[src/rtl/restador_pkg.sv]
// ============================================================================
// Module : restador_pkg
// Brief  : Shared state encoding and counter sizing for the bit-serial subtractor.
// Rev    : 1.0
// ============================================================================
`default_nettype none

package restador_pkg;

    localparam logic [1:0] ST_IDLE = 2'd0;
    localparam logic [1:0] ST_RUN  = 2'd1;
    localparam logic [1:0] ST_DONE = 2'd2;

    // Bit counter width; never below one bit so the counter always exists
    function automatic int cnt_width(input int n);
        return (n < 2) ? 1 : $clog2(n);
    endfunction

endpackage

`default_nettype wire

[src/rtl/restador_completo.sv]
// ============================================================================
// Module : restador_completo
// Brief  : One-bit full subtractor, d = x - y - bi with borrow-out bo.
// Rev    : 1.0
// ============================================================================
`default_nettype none

module restador_completo (
    input  logic x,
    input  logic y,
    input  logic bi,
    output logic d,
    output logic bo
);

    assign d  = x ^ y ^ bi;
    assign bo = (~x & y) | (~(x ^ y) & bi);

endmodule

`default_nettype wire

[src/rtl/restador_serie.sv]
// ============================================================================
// Module : restador_serie
// Brief  : Bit-serial N-bit subtractor, diff = a - b - b_in, LSB first.
// Rev    : 1.0
// ============================================================================
`default_nettype none

module restador_serie
    import restador_pkg::*;
#(
    parameter int N = 4
) (
    input  logic         clk,
    input  logic         reset,
    input  logic         start,
    input  logic [N-1:0] a,
    input  logic [N-1:0] b,
    input  logic         b_in,
    output logic         busy,
    output logic         done,
    output logic [N-1:0] diff,
    output logic         borrow,
    output logic         overflow,
    output logic         zero
);

    localparam int                CNT_W      = cnt_width(N);
    localparam logic [CNT_W-1:0]  C_CNT_LAST = CNT_W'(N - 1);

    logic [1:0]       r_state;
    logic [CNT_W-1:0] r_cnt;
    logic [N-1:0]     r_sa;
    logic [N-1:0]     r_sb;
    logic [N-1:0]     r_sd;
    logic             r_bq;

    logic             w_d;
    logic             w_bo;
    logic [N-1:0]     w_sd_next;

    restador_completo u_completo (
        .x  (r_sa[0]),
        .y  (r_sb[0]),
        .bi (r_bq),
        .d  (w_d),
        .bo (w_bo)
    );

    assign w_sd_next = {w_d, r_sd[N-1:1]};

    assign busy = (r_state == ST_RUN);
    assign done = (r_state == ST_DONE);

    always_ff @(posedge clk) begin
        if (reset) begin
            r_state  <= ST_IDLE;
            r_cnt    <= '0;
            r_sa     <= '0;
            r_sb     <= '0;
            r_sd     <= '0;
            r_bq     <= 1'b0;
            diff     <= '0;
            borrow   <= 1'b0;
            overflow <= 1'b0;
            zero     <= 1'b0;
        end else begin
            case (r_state)
                ST_IDLE, ST_DONE: begin
                    if (start) begin
                        r_sa    <= a;
                        r_sb    <= b;
                        r_bq    <= b_in;
                        r_sd    <= '0;
                        r_cnt   <= '0;
                        r_state <= ST_RUN;
                    end else begin
                        r_state <= ST_IDLE;
                    end
                end
                ST_RUN: begin
                    r_sa  <= {1'b0, r_sa[N-1:1]};
                    r_sb  <= {1'b0, r_sb[N-1:1]};
                    r_sd  <= w_sd_next;
                    r_bq  <= w_bo;
                    r_cnt <= r_cnt + CNT_W'(1);
                    // MSB step: r_bq is the borrow into the MSB, w_bo the borrow out
                    if (r_cnt == C_CNT_LAST) begin
                        r_state  <= ST_DONE;
                        diff     <= w_sd_next;
                        borrow   <= w_bo;
                        overflow <= r_bq ^ w_bo;
                        zero     <= (w_sd_next == '0);
                    end
                end
                default: r_state <= ST_IDLE;
            endcase
        end
    end

endmodule

`default_nettype wire
[config.mk]
export PLATFORM = asap7
export DESIGN_NAME = restador_serie
export DESIGN_NICKNAME = d
export VERILOG_FILES = /design/src/rtl/restador_pkg.sv /design/src/rtl/restador_completo.sv /design/src/rtl/restador_serie.sv
export SDC_FILE = /design/constraint.sdc
export NUM_CORES = 1
export LEC_CHECK = 0
export ABC_AREA = 0
export BUFFER_PORTS_ARGS = -buffer_cell BUFx2_ASAP7_75t_R
export CAP_MARGIN = 20
export CORE_MARGIN = 1
export CORE_UTILIZATION = 50
export CORNER = WC
export DETAILED_ROUTE_END_ITERATION = 10
export PLACE_DENSITY = 0.7
export SETUP_SLACK_MARGIN = 20.0
export SLEW_MARGIN = 20
export SYNTH_ARGS = -nofsm -noshare
export SYNTH_HDL_FRONTEND = slang
export SYNTH_HIERARCHICAL = 1
export SYNTH_MINIMUM_KEEP_SIZE = 0
export SYNTH_SLANG_ARGS = --single-unit
[constraint.sdc]
# times in ps, capacitances in fF
create_clock -name clk -period 890 [get_ports clk]
set_clock_uncertainty 10 [all_clocks]
set_input_delay 222.5 -clock clk [delete_from_list [all_inputs] [get_ports clk]]
set_output_delay 222.5 -clock clk [all_outputs]
set_load 2 [all_outputs]
* Word level (Yosys, flattened, before mapping)
Index checks and enable logic that the tools add are counted.
** Word-level totals
- Input bits :: 12
- Output and inout bits :: 9
- Flip-flop bits (word level) :: 24
- Logic and storage cells :: 43
** Cells by class
- Equality and inequality tests :: 5
- Reductions and logical operators :: 6
- Bitwise gates (word level) :: 8
- Add/subtract/negate cells :: 1
- Mux-type cells :: 13
** Operators with widths (count)
- 4-bit one-hot mux with 2 select lines :: 3
- 4-bit 2-to-1 mux :: 3
- 2-bit one-hot mux with 2 select lines :: 2
- 2-bit == test, second input constant :: 2
- 4-bit logical NOT :: 1
- 2-bit 2-to-1 mux :: 2
- 2-bit AND reduction :: 2
- 1-bit bitwise XOR :: 3
- 2-bit by 1-bit adder with 2-bit output, second input constant :: 1
- 1-bit AND :: 2
- 2-bit by 1-bit == test with 1-bit output, second input constant :: 1
- 2-bit logical NOT :: 1
- 1-bit 2-to-1 mux :: 2
- 2-bit by 1-bit inequality test with 1-bit output, second input constant :: 1
- 2-bit inequality test, second input constant :: 1
- 1-bit NOT :: 2
- 1-bit one-hot mux with 2 select lines :: 1
- 2-bit nonzero test :: 1
- 2-bit OR reduction :: 1
- 1-bit OR :: 1

* Longest topological paths before layout
- Word-level depth :: 5
- Mapped depth :: 7
- Mapped depth without buffers :: 7

* Hierarchy
The synthesis kept the hierarchy.
** Modules (own cells, without submodules)
- restador_serie :: cells each 129, instances 1, seq. area each 6.707 µm², area an instance 16.752 µm²
- restador_completo :: cells each 3, instances 1, seq. area each 0.000 µm², area an instance 0.350 µm²

* Worst setup path after synthesis
No wires, ideal clock.
- Path kind :: register to output
- From :: register r_state[0]
- To :: output port busy
- Slack :: 449.2 ps
- Stages on the path, launching flop included :: 4
- Data arrival time :: 208.3 ps
- Path through :: DFFHQNx1 -> INVx1 -> BUFx2 -> AND2x2
** On the way
- Longest elaborated chain between the ends :: 1
** RTL lines
- from (decl) :: line restador_serie.sv:30 : logic [1:0] r_state;
- from (signal assigned) :: line restador_serie.sv:56 : r_state <= ST_IDLE;
- from (signal assigned) :: line restador_serie.sv:75 : r_state <= ST_RUN;
- from (signal assigned) :: line restador_serie.sv:77 : r_state <= ST_IDLE;
- 2-bit by 1-bit == test with 1-bit output :: line restador_serie.sv:51 : assign busy = (r_state == ST_RUN);
- to (decl) :: line restador_serie.sv:19 : output logic busy,
Every way passes these cells.

* Final worst setup path
- From :: register r_state[1]
- To :: output port done
** On the way
- Longest elaborated chain between the ends :: 1
** RTL lines
- 2-bit == test :: line restador_serie.sv:52 : assign done = (r_state == ST_DONE);
- to (decl) :: line restador_serie.sv:20 : output logic done,
Every way passes these cells.

==> results_dict.tcl <==
set metrics [dict create \
    status "finished, final reports clean" \
    cts.sinks 23 \
    firstDrtPassIters 3 \
    die-area_um2 61.6 \
    m2_length_um 118 \
    r2r_cells 3 \
    fin_ws_ps 216 \
    crit_path_end_kind "output port" \
    drc 0 \
    multi_input_area_um2 8.11 \
    holdBufCountCts 0 \
    initial_core_util_pct 52.2 \
    grt_start_max_net_pins 25 \
    worst_pin_slew_ps 227 \
    io_pins 21 \
    power_density_nw_per_um2 2480 \
    via_per_inst 6.40 \
    arrival_ps 441 \
    ys_ff_latch 23 \
    layout-drive-gt1-share_pct 42.2 \
    cts.repair.resized 0 \
    yosys_warnings 33 \
    leakagePower_nw 239 \
    num_antenna_cells 0 \
    critPathMaxFanout 21 \
    syn2layout_area_growth_pct 13.9 \
    postRouteAntennaNets 0 \
    wl_m4_um 19 \
    tritoncts "built" \
    dr_wl_m3_um 128 \
    syn_avg_cell_area_um2 0.130 \
    syn-cell-area_um2 17.1 \
    fillers 193 \
    die_h_um 7.85 \
    yosysSeqAreaShare_pct 39.2 \
    finalSetupViolCount 0 \
    gp_congestion 0.459 \
    start_kind "flop" \
    cp.required_ps 658 \
    fmax_mhz 1480 \
    drtIter0Drc 42 \
    rows 21 \
    postCtsSetupRepairBufs 0 \
    hp-class "flop to flop" \
    htreeDepth 1 \
    gr-total-overflow 0 \
    clk_latency_ps 73 \
    grt_first_pass_wirelength_um 478 \
    vias 1210 \
    fin_crit_sh_pct 75.7 \
    finalCriticalPeriod_ps 674 \
    drt_wl_total_um 282 \
    crit_type "flop to output port" \
    post-dp-hpwl_um 195 \
    regArea_um2 6.71 \
    slew_headroom_pct 28.9 \
    max_cap_violations 0 \
    root_buffer "BUFx2" \
    port_buffers 20 \
    clock_path_buffers 2 \
    nets 161 \
    post-place-ws_ps 313 \
    min_path_cells 1 \
    clk_pin_slew_ps 60 \
    fin_tns_setup_ps 0 \
    fp.dieW_um 7.85 \
    yosysUniqueCellTypes 24 \
    hold_viol 0 \
    cts_buffers 3 \
    peakVddDrop_uv 1290 \
    synth_fp_nets 145 \
    grt_pass1_vias 1140 \
    grt_util_all_layers_pct 6.09 \
    wl_per_cell_um 1.49 \
    core_area_um2 32.8 \
    slew_violations 0 \
    syn_inst 132 \
    rsz0062_at_grt "false" \
]
[routing by layer]
layer  vias up  share of wire [%]  track usage, %
M1         490                  -               -
M6           0                  0               0
M5           0                5.3            2.88
M3          58                 45            11.0
M2         643                 42            14.6
M4          19                6.7            1.60
M7           -                  0               0
[worst max-delay path, cell delays in order, from the launching register on]
cell and delay [ps]:
DFFHQNx1 182, INVx2 89, AND2x2 58, BUFx2 33
[cell families (layout without fill, tap and decap cells)]
kind of cell / Yosys count / after routing / synth area share [%]
flops: 23 / 23 / 39.2
xor+xnor: 1 / 1 / 0.938
buf+inv: 39 / 54 / 13.4
fa+ha+maj: 1 / 1 / 1.19
simple gates: 25 / 25 / 13.6
compound gates: 43 / 43 / 31.7
[state kept, by name, indices dropped and copies added, names as in the netlist]
register  count
diff          4
r_sa          4
r_sb          4
r_sd          3
r_cnt         2
r_state       2
borrow        1
overflow      1
r_bq          1
zero          1
[cells in the mapped netlist]
master     n  share of area, %
AND2x2     3               1.5
AND3x1     8               4.1
AND4x1     8               4.8
AO221x1    1              0.85
AO31x2     1               1.4
AO32x1     6               4.1
AOI211x1   6               6.1
AOI21x1    2               1.4
BUFx2      9               3.8
BUFx3      1              0.51
BUFx6f     2               1.7
DFFHQNx1  23                39
FAx1       1               1.2
INVx1     24               6.1
INVx2      1              0.34
INVx3      2              0.85
NAND2x1    1              0.51
NOR2x1     2               1.0
OA211x2   13               8.9
OA21x2    13               7.8
OA31x2     1               1.3
OR3x1      2               1.0
OR4x1      1              0.60
XOR2x2     1              0.94
[final timing paths]
check | startpoint | to | slack [ps]
worst max register to register | r_state[1]$_SDFFE_PP0P_ | zero$_SDFFE_PP0P_ | 426
worst min register to register | diff[1]$_SDFFE_PP0P_ | diff[1]$_SDFFE_PP0P_ | 75
worst min-delay path | diff[1]$_SDFFE_PP0P_ | diff[1]$_SDFFE_PP0P_ | 75
worst max-delay path | r_state[1]$_SDFFE_PP0P_ | done | 216
[cells in the final DEF, fill, tap and decap left out, types with 2 or more instances in the layout]
cell type / instances
INVx1: 24
BUFx2: 24
DFFHQNx1: 23
OA211x2: 13
OA21x2: 13
AND3x1: 8
AND4x1: 8
AO32x1: 6
AOI211x1: 6
AND2x2: 3
OR3x1: 2
NOR2x1: 2
AOI21x1: 2
BUFx4f: 2
INVx3: 2
[through the flow]
step	utilization [%]	power, mW	hold slack, ps	std cells	cell area, um2
finish	59.5	0.0483	75.0	189	19.5
global route	59.5	0.0498	76.7	189	19.5
CTS	58.7	0.0481	75.8	187	19.2
detailed placement	57.5	0.0351	75.6	183	18.8
global placement	57.5	0.0350	75.8	183	18.8
floorplan	-	0.0340	72.8	132	17.1
[area by class of cell]
cell class	count	share of cell area, %
clock buffers	4	2.17
flip-flops and latches	23	34.4
inverters	27	6.44
well taps	42	6.29
multi-input cells	70	41.6
repair buffers	23	9.06
[power breakdown]
group / internal, mW / switching [mW] / leakage [nW]
Sequential: 0.0253 / 0.000636 / 60.2
Clock: 0.00643 / 0.00742 / 7.07
Combinational: 0.00423 / 0.00410 / 172
(Power assumes the default switching activity.)
